Note: the PDK is modified. The flow below ran on ASAP7 with modified .lib files, in which the cells' delays, pin capacitances and power were randomly rescaled. The results are therefore not those of the original ASAP7. The other PDK files (.lef, .gds, wire RC) are unchanged.

==> src/rtl/lives_hearts_ctrl.sv <==
`default_nettype none
// +----------------------------------------------------------------------------+
// | Module      : lives_hearts_ctrl                                            |
// | Description : HUD lives controller feeding the 16x16 heart bitmap.         |
// |               Keeps the lives count and the post-hit invulnerability       |
// |               window. Maps the VGA scan position onto a row of heart       |
// |               slots and produces registered offsetX/offsetY/               |
// |               InsideRectangle for every owned heart. All hearts blink      |
// |               while invulnerable. gameOver is flagged at zero lives.       |
// | Option      : `define LIVES_EMPTY_SLOT_EN to drive slotEmpty and the       |
// |               offsets for slots whose life has been lost. Without it,      |
// |               slotEmpty is tied low.                                       |
// | Ports       : clk             pixel clock                                  |
// |               resetN          asynchronous active-low reset                |
// |               startOfFrame    one-cycle pulse per frame                    |
// |               pixelX/pixelY   current scan position (11 bit)               |
// |               hit             collision pulse                              |
// |               extraLife       bonus pulse                                  |
// |               newGame         restart pulse                                |
// |               offsetX/offsetY offset inside the current heart              |
// |               InsideRectangle pixel lies in a visible heart                |
// |               lives           current lives count                          |
// |               invulnerable    invulnerability window active                |
// |               gameOver        lives reached zero                           |
// |               slotEmpty       pixel lies in a lost-life slot               |
// | Revision    : 1.0 - initial release                                        |
// +----------------------------------------------------------------------------+
module lives_hearts_ctrl #(
   parameter int TOP_LEFT_X    = 16,
   parameter int TOP_LEFT_Y    = 8,
   parameter int HEART_SIZE    = 16,
   parameter int SPACING       = 20,
   parameter int MAX_LIVES     = 5,
   parameter int START_LIVES   = 3,
   parameter int INVULN_FRAMES = 60,
   parameter int BLINK_FRAMES  = 8
) (
   input  logic        clk,
   input  logic        resetN,
   input  logic        startOfFrame,
   input  logic [10:0] pixelX,
   input  logic [10:0] pixelY,
   input  logic        hit,
   input  logic        extraLife,
   input  logic        newGame,
   output logic [10:0] offsetX,
   output logic [10:0] offsetY,
   output logic        InsideRectangle,
   output logic [2:0]  lives,
   output logic        invulnerable,
   output logic        gameOver,
   output logic        slotEmpty
);

   // -------------------------------------------------------------------------
   // Constants
   // -------------------------------------------------------------------------
   localparam int INV_W = (INVULN_FRAMES > 0) ? $clog2(INVULN_FRAMES + 1) : 1;
   localparam int BLK_W = (BLINK_FRAMES > 1) ? $clog2(BLINK_FRAMES) : 1;

   localparam logic [INV_W-1:0] INV_LOAD   = INV_W'(INVULN_FRAMES);
   localparam logic [BLK_W-1:0] BLINK_LAST = BLK_W'(BLINK_FRAMES - 1);
   localparam logic [2:0]       START_VAL  = 3'(START_LIVES);
   localparam logic [2:0]       MAX_VAL    = 3'(MAX_LIVES);
   localparam logic [10:0]      ROW_Y0     = 11'(TOP_LEFT_Y);
   localparam logic [10:0]      ROW_Y1     = 11'(TOP_LEFT_Y + HEART_SIZE - 1);

   // -------------------------------------------------------------------------
   // Game state
   // -------------------------------------------------------------------------
   logic [2:0]       lives_q,        lives_d;
   logic [INV_W-1:0] invuln_cnt_q,   invuln_cnt_d;
   logic [BLK_W-1:0] blink_cnt_q,    blink_cnt_d;
   logic             phase_q,        phase_d;
   logic             game_over_q,    game_over_d;
   logic             invulnerable_q, invulnerable_d;

   logic             hit_acc;
   logic             extra_acc;

   always_comb begin
      lives_d     = lives_q;
      invuln_cnt_d = invuln_cnt_q;
      blink_cnt_d = blink_cnt_q;
      phase_d     = phase_q;
      game_over_d = game_over_q;
      hit_acc     = 1'b0;
      extra_acc   = 1'b0;

      if (newGame) begin
         // Synchronous equivalent of reset; hit/extraLife are dropped.
         lives_d      = START_VAL;
         invuln_cnt_d = '0;
         blink_cnt_d  = '0;
         phase_d      = 1'b0;
         game_over_d  = 1'b0;
      end else begin
         // A zero lives count implies gameOver, so the lives check alone
         // also blocks hits after game over.
         hit_acc   = hit && (lives_q != 3'd0) && !invulnerable_q;
         extra_acc = extraLife && !hit_acc && !game_over_q;

         if (hit_acc) begin
            // Reload takes precedence over a coincident frame tick.
            lives_d      = lives_q - 3'd1;
            invuln_cnt_d = INV_LOAD;
            blink_cnt_d  = '0;
            phase_d      = 1'b0;
            if (lives_q == 3'd1) begin
               game_over_d = 1'b1;
            end
         end else if (startOfFrame && (invuln_cnt_q != '0)) begin
            invuln_cnt_d = invuln_cnt_q - 1'b1;
            if (blink_cnt_q == BLINK_LAST) begin
               blink_cnt_d = '0;
               phase_d     = ~phase_q;
            end else begin
               blink_cnt_d = blink_cnt_q + 1'b1;
            end
         end

         if (extra_acc && (lives_q < MAX_VAL)) begin
            lives_d = lives_q + 3'd1;
         end

         // Leaving the window always lands on the visible half of the blink.
         if (invuln_cnt_d == '0) begin
            phase_d     = 1'b0;
            blink_cnt_d = '0;
         end
      end

      invulnerable_d = (invuln_cnt_d != '0);
   end

   // -------------------------------------------------------------------------
   // Slot geometry: one comparator pair per slot against elaborated bounds.
   // The next-state lives/phase are used so that an event is visible in the
   // geometry outputs from the cycle right after it.
   // -------------------------------------------------------------------------
   logic                 row_hit;
   logic [MAX_LIVES-1:0] in_slot;
   logic [MAX_LIVES-1:0] owned;
   logic [MAX_LIVES-1:0] show_heart;
   logic [MAX_LIVES-1:0] use_off;
   logic [10:0]          slot_off_x [MAX_LIVES];

   assign row_hit = (pixelY >= ROW_Y0) && (pixelY <= ROW_Y1);

   generate
      for (genvar i = 0; i < MAX_LIVES; i++) begin : g_slot
         localparam logic [10:0] ORG_X = 11'(TOP_LEFT_X + i * SPACING);
         localparam logic [10:0] END_X = 11'(TOP_LEFT_X + i * SPACING + HEART_SIZE - 1);
         localparam logic [2:0]  IDX   = 3'(i);

         assign in_slot[i]    = row_hit && (pixelX >= ORG_X) && (pixelX <= END_X);
         assign owned[i]      = (IDX < lives_d);
         assign slot_off_x[i] = pixelX - ORG_X;
      end
   endgenerate

   assign show_heart = in_slot & owned & {MAX_LIVES{~phase_d}};

`ifdef LIVES_EMPTY_SLOT_EN
   logic [MAX_LIVES-1:0] show_empty;
   logic                 slot_empty_q, slot_empty_d;

   // Lost-life slots are outlined regardless of blink phase.
   assign show_empty   = in_slot & ~owned;
   assign use_off      = show_heart | show_empty;
   assign slot_empty_d = |show_empty;
`else
   assign use_off = show_heart;
`endif

   logic        inside_q,   inside_d;
   logic [10:0] offset_x_q, offset_x_d;
   logic [10:0] offset_y_q, offset_y_d;

   // Slots never overlap, so at most one bit of use_off is set.
   always_comb begin
      inside_d   = |show_heart;
      offset_x_d = '0;
      for (int i = 0; i < MAX_LIVES; i++) begin
         if (use_off[i]) begin
            offset_x_d = slot_off_x[i];
         end
      end
      offset_y_d = (|use_off) ? (pixelY - ROW_Y0) : 11'd0;
   end

   // -------------------------------------------------------------------------
   // Registers
   // -------------------------------------------------------------------------
   always_ff @(posedge clk or negedge resetN) begin
      if (!resetN) begin
         lives_q        <= START_VAL;
         invuln_cnt_q   <= '0;
         blink_cnt_q    <= '0;
         phase_q        <= 1'b0;
         game_over_q    <= 1'b0;
         invulnerable_q <= 1'b0;
         inside_q       <= 1'b0;
         offset_x_q     <= '0;
         offset_y_q     <= '0;
      end else begin
         lives_q        <= lives_d;
         invuln_cnt_q   <= invuln_cnt_d;
         blink_cnt_q    <= blink_cnt_d;
         phase_q        <= phase_d;
         game_over_q    <= game_over_d;
         invulnerable_q <= invulnerable_d;
         inside_q       <= inside_d;
         offset_x_q     <= offset_x_d;
         offset_y_q     <= offset_y_d;
      end
   end

`ifdef LIVES_EMPTY_SLOT_EN
   always_ff @(posedge clk or negedge resetN) begin
      if (!resetN) begin
         slot_empty_q <= 1'b0;
      end else begin
         slot_empty_q <= slot_empty_d;
      end
   end

   assign slotEmpty = slot_empty_q;
`else
   assign slotEmpty = 1'b0;
`endif

   assign lives           = lives_q;
   assign invulnerable    = invulnerable_q;
   assign gameOver        = game_over_q;
   assign InsideRectangle = inside_q;
   assign offsetX         = offset_x_q;
   assign offsetY         = offset_y_q;

endmodule
`default_nettype wire

==> config.mk <==
export PLATFORM = asap7
export DESIGN_NAME = lives_hearts_ctrl
export DESIGN_NICKNAME = d
export VERILOG_FILES = /design/src/rtl/lives_hearts_ctrl.sv
export SDC_FILE = /design/constraint.sdc
export NUM_CORES = 1
export LEC_CHECK = 0
export BC_NLDM_LIB_FILES = /design/modified/asap7sc7p5t_AO_RVT_FF_nldm_211120.lib /design/modified/asap7sc7p5t_INVBUF_RVT_FF_nldm_220122.lib /design/modified/asap7sc7p5t_OA_RVT_FF_nldm_211120.lib /design/modified/asap7sc7p5t_SIMPLE_RVT_FF_nldm_211120.lib /design/modified/asap7sc7p5t_SEQ_RVT_FF_nldm_220123.lib
export CORE_MARGIN = 1.2
export CORE_UTILIZATION = 50
export CORNER = BC
export DETAILED_ROUTE_END_ITERATION = 6
export DONT_BUFFER_PORTS = 1
export GPL_ROUTABILITY_DRIVEN = 0
export PLACE_DENSITY = 0.67
export SYNTH_ARGS = -nofsm -noshare
export SYNTH_HDL_FRONTEND = slang
export SYNTH_SLANG_ARGS = --single-unit
==> constraint.sdc <==
# times in ps, capacitances in fF
create_clock -name clk -period 688 [get_ports clk]
set_clock_uncertainty 5 [all_clocks]
set_input_delay 137.6 -clock clk [delete_from_list [all_inputs] [get_ports clk]]
set_output_delay 137.6 -clock clk [all_outputs]
set_load 1 [all_outputs]
==> asap7_excerpts/config.mk <==
# Some lines of asap7/config.mk
# A value set with ?= is a default, which the design's own settings replace.
export DONT_USE_CELLS          = *x1p*_ASAP7* *xp*_ASAP7*
export DONT_USE_CELLS          += SDF* ICG*
export IO_PLACER_H             ?= M4
export IO_PLACER_V             ?= M5
export MIN_ROUTING_LAYER       ?= M2
export MIN_CLK_ROUTING_LAYER   ?= M4
export MAX_ROUTING_LAYER       ?= M7
==> asap7_excerpts/tech.lef <==
# Some lines of asap7/lef/asap7_tech_1x_201209.lef
LAYER M1
  TYPE ROUTING ;
  DIRECTION VERTICAL ;
  PITCH 0.036 ;
  WIDTH 0.018 ;
END M1
LAYER M2
  TYPE ROUTING ;
  DIRECTION HORIZONTAL ;
  WIDTH 0.018 ;
  PITCH 0.045 0.036 ;
END M2
LAYER M3
  TYPE ROUTING ;
  DIRECTION VERTICAL ;
  PITCH 0.036 ;
  WIDTH 0.018 ;
END M3
LAYER M4
  TYPE ROUTING ;
  DIRECTION HORIZONTAL ;
  PITCH 0.048 ;
  WIDTH 0.024 ;
END M4
LAYER M5
  TYPE ROUTING ;
  DIRECTION VERTICAL ;
  PITCH 0.048 ;
  WIDTH 0.024 ;
END M5
LAYER M6
  TYPE ROUTING ;
  DIRECTION HORIZONTAL ;
  PITCH 0.064 ;
  WIDTH 0.032 ;
END M6
LAYER M7
  TYPE ROUTING ;
  DIRECTION VERTICAL ;
  PITCH 0.064 ;
  WIDTH 0.032 ;
  TYPE ROUTING ;
  DIRECTION VERTICAL ;
END M7
# Some lines of asap7/lef/asap7sc7p5t_28_R_1x_220121a.lef
SITE asap7sc7p5t
  CLASS CORE ;
  SIZE 0.054 BY 0.270 ;
END asap7sc7p5t
==> asap7_excerpts/setRC.tcl <==
# Some lines of asap7/setRC.tcl
# kohm/um and fF/um, for estimates until the routed wires are extracted.
set_layer_rc -layer M2 -resistance 4.62311E-02 -capacitance 1.84542E-01
set_layer_rc -layer M3 -resistance 3.63251E-02 -capacitance 1.53955E-01
set_layer_rc -layer M4 -resistance 2.03083E-02 -capacitance 1.89434E-01
set_layer_rc -layer M5 -resistance 1.93005E-02 -capacitance 1.71593E-01
set_layer_rc -layer M6 -resistance 1.18619E-02 -capacitance 1.76146E-01
set_layer_rc -layer M7 -resistance 1.25311E-02 -capacitance 1.47030E-01
set_wire_rc -signal -resistance 3.23151E-02 -capacitance 1.73323E-01
set_wire_rc -clock -resistance 5.13971E-02 -capacitance 1.44549E-01
==> asap7_excerpts/modified/cells.lib <==
/* modified .lib (not the original values) */
/* An excerpt, not the whole library; the values are the modified ones that the flow read. Cells:
   for some kinds of gate, the type with the most total area after synthesis (run 1). Some cells of
   the worst setup path after synthesis (run 1) are included. Some of that path's arcs have their
   delay table, with only the index points near the path's slews and loads. The other tables are
   samples, cut to their first index points. Units and nominal conditions, the same in each file,
   are given once. Other cells, attributes and tables are omitted. */
/* /design/modified/asap7sc7p5t_AO_RVT_FF_nldm_211120.lib (modified) */
library (asap7sc7p5t_AO_RVT_FF_nldm_211120) {
  delay_model : table_lookup;
  capacitive_load_unit (1,ff);
  leakage_power_unit : "1pW";
  time_unit : "1ps";
  voltage_unit : "1V";
  nom_voltage : 0.77;
  lu_table_template (delay_template_7x7_x1) {
    variable_1 : input_net_transition;
    variable_2 : total_output_net_capacitance;
  }
  power_lut_template (power_template_7x7_x1) {
    variable_1 : input_transition_time;
    variable_2 : total_output_net_capacitance;
  }
  cell (AO21x1_ASAP7_75t_R) {
    area : 0.08748;
    leakage_power () {
      value : 66.4322;
    }
    pin (Y) {
      direction : output;
      function : "(A1 * A2) + (B)";
      max_capacitance : 46.08;
      internal_power () {
        related_pin : "B";
        when : "(!A1 * !A2)";
        rise_power (power_template_7x7_x1) {
          index_1 ("5, 10");
          index_2 ("0.72, 1.44, 2.88");
          values ( \
            "0.225459, 0.236066, 0.245264", \
            "0.214633, 0.223361, 0.232882" \
          );
        }
      }
    }
    pin (A1) {
      direction : input;
      capacitance : 0.458806;
    }
    pin (A2) {
      direction : input;
      capacitance : 0.469288;
    }
    pin (B) {
      direction : input;
      capacitance : 0.469503;
    }
  }
  cell (AO31x2_ASAP7_75t_R) {
    area : 0.23328;
    pin (Y) {
      direction : output;
      function : "(A1 * A2 * A3) + (B)";
      max_capacitance : 92.16;
      timing () {
        related_pin : "A3";
        timing_sense : positive_unate;
        timing_type : combinational;
        cell_rise (delay_template_7x7_x1) {
          index_1 ("10, 20");
          index_2 ("1.44, 2.88, 5.76");
          values ( \
            "12.792, 14.755, 18.1299", \
            "13.7165, 15.6884, 19.0761" \
          );
        }
      }
    }
    pin (A1) {
      direction : input;
      capacitance : 0.915091;
    }
    pin (A2) {
      direction : input;
      capacitance : 0.856676;
    }
    pin (A3) {
      direction : input;
      capacitance : 0.849224;
    }
    pin (B) {
      direction : input;
      capacitance : 0.737019;
    }
  }
}
/* /design/modified/asap7sc7p5t_INVBUF_RVT_FF_nldm_220122.lib (modified) */
library (asap7sc7p5t_INVBUF_RVT_FF_nldm_211120) {
  lu_table_template (delay_template_7x7_x1) {
    variable_1 : input_net_transition;
    variable_2 : total_output_net_capacitance;
  }
  power_lut_template (power_template_7x7_x1) {
    variable_1 : input_transition_time;
    variable_2 : total_output_net_capacitance;
  }
  cell (BUFx12f_ASAP7_75t_R) {
    area : 0.26244;
    pin (Y) {
      direction : output;
      function : "A";
      max_capacitance : 368.64;
      timing () {
        related_pin : "A";
        timing_sense : positive_unate;
        timing_type : combinational;
        cell_rise (delay_template_7x7_x1) {
          index_1 ("5, 10");
          index_2 ("5.76, 11.52");
          values ( \
            "12.8288, 14.8555", \
            "14.4862, 16.5085" \
          );
        }
      }
    }
    pin (A) {
      direction : input;
      capacitance : 1.97733;
    }
  }
  cell (BUFx2_ASAP7_75t_R) {
    area : 0.0729;
    leakage_power () {
      value : 95.6765;
    }
    pin (Y) {
      direction : output;
      function : "A";
      max_capacitance : 92.16;
      internal_power () {
        related_pin : "A";
        rise_power (power_template_7x7_x1) {
          index_1 ("5, 10");
          index_2 ("1.44, 2.88");
          values ( \
            "0.270368, 0.282707", \
            "0.262276, 0.273019" \
          );
        }
      }
    }
    pin (A) {
      direction : input;
      capacitance : 0.438552;
    }
  }
  cell (INVx1_ASAP7_75t_R) {
    area : 0.04374;
    leakage_power () {
      value : 56.7522;
    }
    pin (Y) {
      direction : output;
      function : "!A";
      max_capacitance : 46.08;
      timing () {
        related_pin : "A";
        timing_sense : negative_unate;
        timing_type : combinational;
        cell_rise (delay_template_7x7_x1) {
          index_1 ("5, 10, 20");
          index_2 ("0.72, 1.44, 2.88");
          values ( \
            "5.81731, 8.02926, 12.3606", \
            "7.47277, 9.91282, 14.2247", \
            "9.81556, 13.0567, 18.164" \
          );
        }
      }
    }
    pin (A) {
      direction : input;
      capacitance : 0.540136;
    }
  }
}
/* /design/modified/asap7sc7p5t_OA_RVT_FF_nldm_211120.lib (modified) */
library (asap7sc7p5t_OA_RVT_FF_nldm_211120) {
  lu_table_template (delay_template_7x7_x1) {
    variable_1 : input_net_transition;
    variable_2 : total_output_net_capacitance;
  }
  cell (OA21x2_ASAP7_75t_R) {
    area : 0.10206;
    leakage_power () {
      value : 206.004;
    }
    pin (Y) {
      direction : output;
      function : "(A1 * B) + (A2 * B)";
      max_capacitance : 92.16;
      timing () {
        related_pin : "A2";
        timing_sense : positive_unate;
        timing_type : combinational;
        cell_rise (delay_template_7x7_x1) {
          index_1 ("10, 20");
          index_2 ("1.44, 2.88");
          values ( \
            "13.2741, 15.3053", \
            "15.455, 17.481" \
          );
        }
      }
    }
    pin (A1) {
      direction : input;
      capacitance : 0.531787;
    }
    pin (A2) {
      direction : input;
      capacitance : 0.557701;
    }
    pin (B) {
      direction : input;
      capacitance : 0.547236;
    }
  }
}
/* /design/modified/asap7sc7p5t_SIMPLE_RVT_FF_nldm_211120.lib (modified) */
library (asap7sc7p5t_SIMPLE_RVT_FF_nldm_250407) {
  lu_table_template (delay_template_7x7) {
    variable_1 : input_net_transition;
    variable_2 : total_output_net_capacitance;
  }
  cell (AND2x4_ASAP7_75t_R) {
    area : 0.1458;
    pin (Y) {
      direction : output;
      function : "(A * B)";
      max_capacitance : 184.32;
      timing () {
        related_pin : "B";
        timing_sense : positive_unate;
        timing_type : combinational;
        cell_rise (delay_template_7x7) {
          index_1 ("5, 10, 20");
          index_2 ("2.88, 5.76");
          values ( \
            "16.0161, 18.8615", \
            "17.6772, 20.5182", \
            "20.6163, 23.4741" \
          );
        }
      }
    }
    pin (A) {
      direction : input;
      capacitance : 0.823652;
    }
    pin (B) {
      direction : input;
      capacitance : 0.793729;
    }
  }
  cell (AND3x1_ASAP7_75t_R) {
    area : 0.08748;
    cell_leakage_power : 56.0996;
    leakage_power () {
      value : 56.0996;
    }
    pin (Y) {
      direction : output;
      function : "(A * B * C)";
      max_capacitance : 46.08;
    }
    pin (A) {
      direction : input;
      capacitance : 0.476925;
    }
    pin (B) {
      direction : input;
      capacitance : 0.447086;
    }
    pin (C) {
      direction : input;
      capacitance : 0.471154;
    }
  }
  cell (NAND2x1_ASAP7_75t_R) {
    area : 0.08748;
    cell_leakage_power : 78.8646;
    leakage_power () {
      value : 78.8646;
    }
    pin (Y) {
      direction : output;
      function : "(!A) + (!B)";
      max_capacitance : 46.08;
      timing () {
        related_pin : "A";
        timing_sense : negative_unate;
        timing_type : combinational;
        cell_rise (delay_template_7x7) {
          index_1 ("5, 10");
          index_2 ("0.72, 1.44, 2.88");
          values ( \
            "6.35905, 8.0009, 11.1924", \
            "7.70306, 9.35472, 12.568" \
          );
        }
      }
    }
    pin (A) {
      direction : input;
      capacitance : 1.04661;
    }
    pin (B) {
      direction : input;
      capacitance : 1.04813;
    }
  }
  cell (NOR2x1_ASAP7_75t_R) {
    area : 0.08748;
    cell_leakage_power : 54.13;
    leakage_power () {
      value : 54.13;
    }
    pin (Y) {
      direction : output;
      function : "(!A * !B)";
      max_capacitance : 46.08;
      timing () {
        related_pin : "A";
        timing_sense : negative_unate;
        timing_type : combinational;
        cell_rise (delay_template_7x7) {
          index_1 ("5, 10, 20");
          index_2 ("0.72, 1.44");
          values ( \
            "5.14832, 6.5817", \
            "6.07307, 7.5522", \
            "7.26445, 9.02797" \
          );
        }
      }
    }
    pin (A) {
      direction : input;
      capacitance : 0.729925;
    }
    pin (B) {
      direction : input;
      capacitance : 0.739807;
    }
  }
  cell (OR2x2_ASAP7_75t_R) {
    area : 0.08748;
    pin (Y) {
      direction : output;
      function : "(A) + (B)";
      max_capacitance : 92.16;
      timing () {
        related_pin : "B";
        timing_sense : positive_unate;
        timing_type : combinational;
        cell_rise (delay_template_7x7) {
          index_1 ("10, 20");
          index_2 ("1.44, 2.88");
          values ( \
            "11.5831, 13.3892", \
            "13.7209, 15.5249" \
          );
        }
      }
    }
    pin (A) {
      direction : input;
      capacitance : 0.424848;
    }
    pin (B) {
      direction : input;
      capacitance : 0.423311;
    }
  }
  cell (OR4x1_ASAP7_75t_R) {
    area : 0.10206;
    cell_leakage_power : 83.3139;
    leakage_power () {
      value : 83.3139;
    }
    pin (Y) {
      direction : output;
      function : "(A) + (B) + (C) + (D)";
      max_capacitance : 46.08;
    }
    pin (A) {
      direction : input;
      capacitance : 0.486128;
    }
    pin (B) {
      direction : input;
      capacitance : 0.454097;
    }
    pin (C) {
      direction : input;
      capacitance : 0.453127;
    }
    pin (D) {
      direction : input;
      capacitance : 0.466528;
    }
  }
  cell (TIEHIx1_ASAP7_75t_R) {
    area : 0.04374;
    cell_leakage_power : 1.22808;
    leakage_power () {
      value : 1.22808;
    }
    pin (H) {
      direction : output;
      function : "1";
    }
  }
  cell (XNOR2x2_ASAP7_75t_R) {
    area : 0.16038;
    cell_leakage_power : 132.754;
    leakage_power () {
      value : 132.754;
    }
    pin (Y) {
      direction : output;
      function : "(A * B) + (!A * !B)";
      max_capacitance : 92.16;
      timing () {
        related_pin : "A";
        timing_sense : non_unate;
        timing_type : combinational;
        cell_rise (delay_template_7x7) {
          index_1 ("5, 10, 20");
          index_2 ("1.44, 2.88");
          values ( \
            "20.1132, 22.3126", \
            "21.234, 23.4386", \
            "23.1955, 25.3973" \
          );
        }
      }
    }
    pin (A) {
      direction : input;
      capacitance : 1.00648;
    }
    pin (B) {
      direction : input;
      capacitance : 0.943336;
    }
  }
}
/* /design/modified/asap7sc7p5t_SEQ_RVT_FF_nldm_220123.lib (modified) */
library (asap7sc7p5t_SEQ_RVT_FF_nldm_220123) {
  lu_table_template (delay_template_7x7) {
    variable_1 : input_net_transition;
    variable_2 : total_output_net_capacitance;
  }
  power_lut_template (passive_power_template_7x1) {
    variable_1 : input_transition_time;
  }
  cell (DFFASRHQNx1_ASAP7_75t_R) {
    area : 0.37908;
    leakage_power () {
      value : 306.98;
    }
    pin (QN) {
      direction : output;
      function : "IQN";
      max_capacitance : 46.08;
      timing () {
        related_pin : "CLK";
        timing_sense : non_unate;
        timing_type : rising_edge;
        cell_rise (delay_template_7x7) {
          index_1 ("5, 10");
          index_2 ("0.72, 1.44");
          values ( \
            "41.3772, 45.3329", \
            "43.0741, 47.0411" \
          );
        }
      }
    }
    pin (CLK) {
      direction : input;
      capacitance : 0.367301;
      internal_power () {
        when : "(!D * !RESETN * !SETN * !QN)";
        rise_power (passive_power_template_7x1) {
          index_1 ("5, 10");
          values ( \
            "0.52182, 0.51427" \
          );
        }
      }
    }
    pin (D) {
      direction : input;
      capacitance : 0.455103;
    }
    pin (RESETN) {
      direction : input;
      capacitance : 0.586124;
    }
    pin (SETN) {
      direction : input;
      capacitance : 0.850056;
    }
    ff (IQN,IQNN) {
      clear : "!SETN";
      clocked_on : "CLK";
      next_state : "!D";
      preset : "!RESETN";
    }
  }
}
Results with the modified .lib:
[After elaboration in Yosys (flattened, before gate mapping)]
Cells that the tools add are included.
Storage, ports and cells
  bits in registers: 38
  bits of input ports: 28
  output and inout port bits: 29
  word-level logic and storage cells: 98
Cells by class
  add/subtract/negate cells: 10
  order comparisons: 18
  equal/unequal tests: 2
  muxes and demuxes: 26
  bitwise gates (word level): 4
  reductions and logical operators: 29
Operators by type and width (count)
  two-way mux 11 bit: 6
  <= comparator 11 x 7 -> 1 bit, second input constant: 3
  two-way mux 3 bit: 8
  two-way mux 6 bit: 4
  >= comparator 11 x 6 -> 1 bit, second input constant: 2
  >= comparator 11 x 7 -> 1 bit, second input constant: 2
  <= comparator 11 x 5 -> 1 bit, second input constant: 2
  subtractor 11 x 6 -> 11 bit, second input constant: 2
  subtractor 11 x 7 -> 11 bit, second input constant: 2
  logical AND 1 bit: 17
  nonzero test 6 bit: 2
  >= comparator 11 x 4 -> 1 bit, second input constant: 1
  >= comparator 11 x 5 -> 1 bit, second input constant: 1
  <= comparator 11 x 6 -> 1 bit, second input constant: 1
  subtractor 11 x 4 -> 11 bit, second input constant: 1
  subtractor 11 x 5 -> 11 bit, second input constant: 1
  AND 5 bit: 2
  two-way mux 1 bit: 8
  adder 3 x 1 -> 3 bit, second input constant: 2
  zero test 6 bit: 1
  < comparator 1 x 3 -> 1 bit, first input constant: 2
  < comparator 2 x 3 -> 1 bit, first input constant: 2
  subtractor 6 x 1 -> 6 bit, second input constant: 1
  OR reduction 5 bit: 1
  other kinds (11): 15

[Logic depth before layout (Yosys ltp)]
Gate-level depths: netlist (run 1).
  word-level depth: 17
  gate-level depth with buffers: 10

[Worst setup path after synthesis (run 1)]
Ideal clock, no wire load.
  path kind: input -> register
  start point: in startOfFrame
  end point: reg offset_x_q[0] (netlist: offsetX[0])
  library setup time: 16.3 ps
  arrival: 299.4 ps
  setup slack: 367.3 ps
  cell stages on the path: 9
  buffers on the path: 2
  cell sequence: BUFx6f > AND5x2 > OR2x2 > AND5x2 > AO31x2 > OA21x2 > OA31x2 > BUFx12f > AND2x4
Between the ends
  word-level cells in the longest chain between the ends: 14
RTL lines
  from (decl): line 40  | input logic startOfFrame,
  logical AND 1 bit (*): line 112  | end else if (startOfFrame && (invuln_cnt_q != '0)) begin
  two-way mux 6 bit: line 112
  two-way mux 6 bit: line 103  | if (hit_acc) begin
  two-way mux 6 bit: line 90  | if (newGame) begin
  zero test 6 bit: line 127  | if (invuln_cnt_d == '0) begin
  two-way mux 1 bit (*): line 127
  two-way mux 1 bit (*): line 90
  inverter 1 bit (*): line 162  | assign show_heart = in_slot & owned & {MAX_LIVES{~phase_d}};
  AND 5 bit (*): line 162
  two-way mux 11 bit (4 in a row): line 185  | if (use_off[i]) begin
  two-way mux 11 bit (*): line 185
  via offset_x_d[0]: line 177  | logic [10:0] offset_x_q, offset_x_d;
  to (signal assigned): line 214  | offset_x_q <= offset_x_d;
  to (decl): line 177
The timed path passes the listed nets; every way through them passes the cells marked *. The select of a mux whose other input is x is not followed.
A chain may end at the register's enable or synchronous reset.

[Worst setup path after layout (run 1)]
  start point: reg lives_q[1] (netlist: lives[1])
  end point: out lives[1]
RTL lines
  from (decl): line 71  | logic [2:0] lives_q, lives_d;
  from (signal assigned): line 207  | lives_q <= lives_d;
  to (decl): line 49  | output logic [2:0] lives,
No word-level cell between the ends.

[Cells and area after synthesis (run 1), for the excerpt's cell types]
Instances and area
  DFFASRHQNx1: count 24, area of all instances 9.098 um^2
  AO21x1: count 18, area of all instances 1.575 um^2
  BUFx2: count 17, area of all instances 1.239 um^2
  XNOR2x2: count 7, area of all instances 1.123 um^2
  INVx1: count 25, area of all instances 1.094 um^2
  NAND2x1: count 12, area of all instances 1.050 um^2
  AND3x1: count 11, area of all instances 0.962 um^2
  AND2x4: count 6, area of all instances 0.875 um^2
  NOR2x1: count 8, area of all instances 0.700 um^2
  OA21x2: count 6, area of all instances 0.612 um^2
  OR4x1: count 6, area of all instances 0.612 um^2
  BUFx12f: count 1, area of all instances 0.262 um^2
  AO31x2: count 1, area of all instances 0.233 um^2
  OR2x2: count 2, area of all instances 0.175 um^2
  TIEHIx1: count 1, area of all instances 0.044 um^2
  other types (21): count 52, area of all instances 6.634 um^2
  all cells: count 197, area of all instances 26.288 um^2

[Slew, load and delay along the worst setup path after synthesis (run 1)]
Ideal clock, no wire load.
Launch
  path kind: input -> register
  arrival at the input port: 137.6 ps
Arc by arc
  BUFx6f: pins A->Y, edge in and out rise->rise, slew at the input 0.0 ps, output load 6.26 fF, arc delay 12.6 ps, output arrival 150.2 ps
  AND5x2: pins A->Y, edge in and out rise->rise, slew at the input 10.4 ps, output load 2.19 fF, arc delay 28.2 ps, output arrival 178.4 ps
  OR2x2: pins B->Y, edge in and out rise->rise, slew at the input 17.0 ps, output load 1.23 fF, arc delay 12.8 ps, output arrival 191.2 ps
  AND5x2: pins C->Y, edge in and out rise->rise, slew at the input 6.2 ps, output load 0.85 fF, arc delay 30.7 ps, output arrival 221.9 ps
  AO31x2: pins A3->Y, edge in and out rise->rise, slew at the input 12.4 ps, output load 4.08 fF, arc delay 16.4 ps, output arrival 238.3 ps
  OA21x2: pins A2->Y, edge in and out rise->rise, slew at the input 13.4 ps, output load 1.78 fF, arc delay 14.5 ps, output arrival 252.8 ps
  OA31x2: pins B1->Y, edge in and out rise->rise, slew at the input 7.8 ps, output load 1.98 fF, arc delay 18.2 ps, output arrival 271.0 ps
  BUFx12f: pins A->Y, edge in and out rise->rise, slew at the input 9.1 ps, output load 5.21 fF, arc delay 14.0 ps, output arrival 285.0 ps
  AND2x4: pins B->Y, edge in and out rise->rise, slew at the input 7.3 ps, output load 0.46 fF, arc delay 14.4 ps, output arrival 299.4 ps
At the end point
  arrival: 299.4 ps
  data required time: 666.7 ps
  setup slack: 367.3 ps

Results with the modified .lib:
==> results of run 1 <==
synth_stat cells, drive strengths merged, types with 2 or more instances:
cell / number
AND4: 4
OAI21: 4
OA211: 5
NAND3: 2
AND2: 11
AO221: 2
NAND2: 12
DFFASRHQN: 24
AND3: 11
AND5: 6
AOI21: 5
OR4: 6
NOR2: 8
OR2: 3
INV: 27
OR3: 5
OA21: 6
BUF: 24
AO21: 18
XNOR2: 7
layer usage:
metal | wire length (um) | track usage, % | share of wire (%)
M2 | 154 | 11.9 | 32
M3 | 229 | 13.1 | 48
M6 | 0 | 0 | 0
M7 | 0 | 0 | 0
M4 | 63 | 3.42 | 13
M5 | 26 | 2.25 | 5.5
registers in the layout, summed over array words and instances, names as in the netlist:
register and flops:
invuln_cnt_q 6, offsetX 4, offsetY 4, blink_cnt_q 3
lives 3, InsideRectangle 1, gameOver 1, invulnerable 1
phase_q 1
kinds of logic after synthesis:
kind of cell,after synthesis,share of synthesized area (%)
other cells,2,0.333
flops,24,34.6
compound gates,44,18.7
buf+inv,51,13.5
xor+xnor,7,4.27
simple gates,69,28.6
worst paths after layout:
| path | start | to | slack, ps |
|---|---|---|---|
| worst max-delay path | lives[1] | lives[1] | 416 |
| max in group asynchronous | resetN | lives[0] | 586 |
| worst max register to register | lives[0] | offsetY[0] | 428 |
| min in group asynchronous | resetN | lives[0] | 70 |
| worst min register to register | gameOver | gameOver | 42 |
| worst min-delay path | gameOver | gameOver | 42 |
per-stage QoR:
step | setup slack (ps) | util, %
after detailed placement | 382 | 53.9
after global routing | 408 | 54.5
after CTS | 414 | 54.5
after global placement | 384 | 53.9
final | 416 | 54.5
after floorplan | 367 | -
final cells by class:
type                            instances  area [um2]
Inverter                               27        1.30
Tie cell                               39        1.71
Sequential cell                        24        9.10
Fill cell                             312        23.0
Clock buffer                            3       0.219
Multi-Input combinational cell        120        13.5
Clock inverter                          1      0.0729
Tap cell                               52        1.52
power groups by stage:
stage                     registers [W]  clock network (W)  logic [W]
final                         0.0000938          0.0000210   0.000106
after global routing          0.0000951          0.0000228   0.000111
after CTS                     0.0000936          0.0000214   0.000106
after detailed placement      0.0000955                  0   0.000105
after global placement        0.0000950                  0   0.000105
after floorplan               0.0000875                  0   0.000117
==> reports/metrics.yaml, run 1 <==
setup_path:
  cp_max_fo: 8
  path_buf_inv: 1
  critPathMaxStageDelay_ps: 66
  start_kind: "register"
  crit_cells: 1
  worstPathCellList: "INVx1"
  arrival_ps: 130
  required_ps: 545
  critical_path_class: "register to output pin"
  cp_top_family: "flip-flops"
  cp-end-kind: "output pin"
  slowest_stage: "DFFASRHQNx1"
  rr_worst_depth: 7
final_layout:
  final_layout_size_suffix_gt1_share_pct: 21.0
  post-route-cell-area_um2: 27.5
  fin_cells: 266
  antenna_cells: 0
  syn_to_final_growth_pct: 4.44
  nets: 243
  layout_commonest_cell: "INVx1"
  final_cell_mix: "INVx1, DFFASRHQNx1, TIEHIx1"
synth:
  synth_area_um2: 26.3
  syn_avg_cell_area_um2: 0.133
  synthFlopType: "DFFASRHQNx1"
  synth.distinct_cells: 36
  synth_area_leaders: "DFFASRHQNx1, AO21x1, BUFx2"
  syn_inst: 197
  synth_seq_cells: 24
  ys.warnings.count: 1
  async_flop_share_pct: 100
  ys_seq_area_share_pct: 34.6
  yosysTopAreaCell: "DFFASRHQNx1"
  synth_top_area_share_pct: 34.6
timing:
  setup_tns_ps: 0
  setup_viol: 0
  slew_viol_final: 0
  fin_crit_ps: 272
  rsz0062_at_grt: "no"
  relSlewSlack_pct: 80.8
  hold_ws_ps: 42.3
  finalCritPeriodShare_pct: 39.6
  tightest_slew_ps: 61.5
  fmax_ghz: 3.67
  hold_viol_final: 0
routing:
  wl_um: 474
  viasPerCell: 6.50
  firstDrtPassIters: 2
  drc: 0
  ant_nets: 0
  vias: 1730
  wl_per_cell_um: 1.78
  drt_iter0_drc: 43
clocking:
  cts_num_sinks: 24
  cts_hold_buf: 0
  cts-resized-gates: 0
  cts_root_buffer: "BUFx2"
  clk_path_buf_depth: 2
  path_clk_slew_ps: 25
  htreeDepth: 1
  clock_latency_ps: 35
  tritoncts: "built"
  cts_made_buffers: 3
  cts_setup_buffers: 0
die:
  dieArea_um2: 93.1
  core_area_um2: 50.4
  ioPinCount: 57
  die_x_um: 9.65
  start_util_pct: 52.1
  std_cell_rows: 26
  die_h_um: 9.65
power_and_ir_drop:
  switching_share_pct: 30.3
  pwr-share-seq_pct: 42.5
  p_int_w: 0.000154
  p_switching_w: 0.0000669
  clkPwrFrac_pct: 9.5
  peakVddDrop_v: 0.00155
  combPwrFrac_pct: 48.0
  p_per_area_mw_per_mm2: 8040
  power.leakage_nw: 15.8
  power.total_w: 0.000221
job:
  maxCapViolCount: 0
grt:
  grt_use_total_pct: 6.29
  grt_max_degree: 25
  grt_remaining_overflow: 0
  grt_pass1_vias: 1683
  grt_first_pass_wirelength_um: 746
placement:
  place.port_buffers: 0
  dp.cells: 262
  hpwl_um: 391
  dpl_cell_area_um2: 27.2
status:
  status: "finished, final reports clean"
worst_hold_path:
  hold_depth: 1
  hp-class: "register to register"
(Power assumes the default switching activity.)
==> run 2: changes to the inputs <==
- PLACE_DENSITY: 0.67 -> 0.69
- clock period: 688 -> 240 ps (I/O delays scaled with it)
Results with the modified .lib:
==> run 2 against run 1 <==
  * Worst setup slack lost 410 ps
  * Via count increased by 3.2%
  * Register-to-register slack lost 420 ps
  * Worst hold slack got worse by 36 ps
  * Largest cell class unchanged
==> reports/metrics.yaml, run 2 (same netlist as run 1, synthesis figures left out) <==
die:
  ioPinCount: 57
  core_area_um2: 50.4
  die_h_um: 9.65
  die_x_um: 9.65
  start_util_pct: 52.1
  dieArea_um2: 93.1
  std_cell_rows: 26
worst_hold_path:
  hp-class: "primary input to register"
timing:
  rsz0062_at_grt: "no"
  fmax_ghz: 4.24
  hold_viol_final: 0
  setup_tns_ps: 0
  setup_viol: 0
  finalCritPeriodShare_pct: 98.3
  relSlewSlack_pct: 78.4
  setup_slack_ps: 4.00
  slew_viol_final: 0
  tightest_slew_ps: 69.0
  fin_crit_ps: 236
grt:
  grt_first_pass_wirelength_um: 739
  grt_remaining_overflow: 0
  grt_pass1_vias: 1645
  use_m3_pct: 11.3
  busiest_layer: "M2"
  m2_usage_pct: 13.1
  grt_use_total_pct: 6.22
  m4_usage_pct: 3.33
  grt_max_degree: 25
setup_path:
  cp_max_fo: 7
  critical_path_class: "register to register"
  start_kind: "register"
  required_ps: 261
  cp-end-kind: "register"
  arrival_ps: 257
final_layout:
  layout_commonest_cell: "INVx1"
  nets: 261
  final_layout_size_suffix_gt1_share_pct: 27.2
  top_register: "invuln_cnt_q"
  syn_to_final_growth_pct: 9.98
  post-route-cell-area_um2: 28.9
  largest_register_ffs: 6
  nFillCells: 305
  fin_cells: 284
  final_cell_mix: "INVx1, DFFASRHQNx1, TIEHIx1"
  antenna_cells: 0
clocking:
  cts_root_buffer: "BUFx2"
  htreeDepth: 1
  cts_num_sinks: 24
  clk_path_buf_depth: 2
  path_clk_slew_ps: 30
  cts_made_buffers: 3
  tritoncts: "built"
  clock_latency_ps: 38
placement:
  place.port_buffers: 0
  dp.cells: 272
  post-place-ws_ps: 4.19
  hpwl_um: 374
  dpl_cell_area_um2: 28.0
power_and_ir_drop:
  clkPwrFrac_pct: 9.4
  pwr-share-seq_pct: 36.4
  power.leakage_nw: 17.2
  combPwrFrac_pct: 54.2
  switching_share_pct: 29.9
  peakVddDrop_v: 0.00566
  power.total_w: 0.000678
  p_per_area_mw_per_mm2: 23500
  p_switching_w: 0.000203
  p_int_w: 0.000476
routing:
  vias: 1786
  wl_um: 468
  firstDrtPassIters: 3
  drc: 0
  drt_iter0_drc: 16
  wl_per_cell_um: 1.65
  ant_nets: 0
  viasPerCell: 6.29
status:
  status: "finished, final reports clean"
job:
  maxCapViolCount: 0
[run 2: cell count changes in the layout (fill, tap and decap cells not counted)]
cell,before,now
BUFx2,3,11
BUFx3,0,10
[run 2: area by class of cell]
cell class	instances	area, um2	share of cell area [%]
Inverter	27	1.30	4.49
Clock inverter	1	0.0729	0.252
Timing Repair Buffer	18	1.46	5.04
Tie cell	39	1.71	5.90
Clock buffer	3	0.219	0.756
Tap cell	52	1.52	5.24
Sequential cell	24	9.10	31.5
Multi-Input combinational cell	120	13.5	46.8
[run 2: path summary, 6_finish.rpt]
check / from / endpoint / slack [ps] / depth (start not counted)
setup / recovery: invuln_cnt_q[2] / offsetX[0] / 4 / 7
max in group asynchronous: resetN / lives[1] / 181 / 1
hold reg to reg: gameOver / gameOver / 42 / 1
min in group asynchronous: resetN / blink_cnt_q[1] / 7 / 1
setup reg to reg: invuln_cnt_q[2] / offsetX[0] / 4 / 7
hold / removal: pixelY[3] / offsetY[3] / 6 / 2
[run 2: repair_timing]
action,CTS,global route
hold endpoints to repair,32,5
hold buffers,3,5
setup buffers,0,0
resized for setup,0,0
setup endpoints to repair,0,6
[run 2: stage by stage]
stage,utilization [%],hold slack [ps]
after detailed placement,55.6,20.3
after floorplan,-,14.1
after global routing,57.3,4.12
after CTS,56.6,0.786
after global placement,55.6,22.4
final,57.3,6.39
[run 2: worst max-delay path, stage by stage (launching register included)]
cell         delay [ps]
DFFASRHQNx1          63
AND4x2               33
OA21x2               15
AND5x2               33
AO31x2               17
OA21x2               15
OA31x2               24
AND2x4               18
[run 2: power groups by stage]
stage	combinational [W]	sequential, W	clock, W
after CTS	0.000366	0.000247	0.0000646
after global placement	0.000361	0.000252	0
after global routing	0.000384	0.000249	0.0000689
final	0.000368	0.000247	0.0000637
after detailed placement	0.000360	0.000252	0
after floorplan	0.000335	0.000251	0
[run 2: layer usage]
metal	vias to the layer above	wire length (um)
M5	0	32
M2	954	164
M7	-	0
M4	25	67
M1	683	-
M6	0	0
M3	124	204
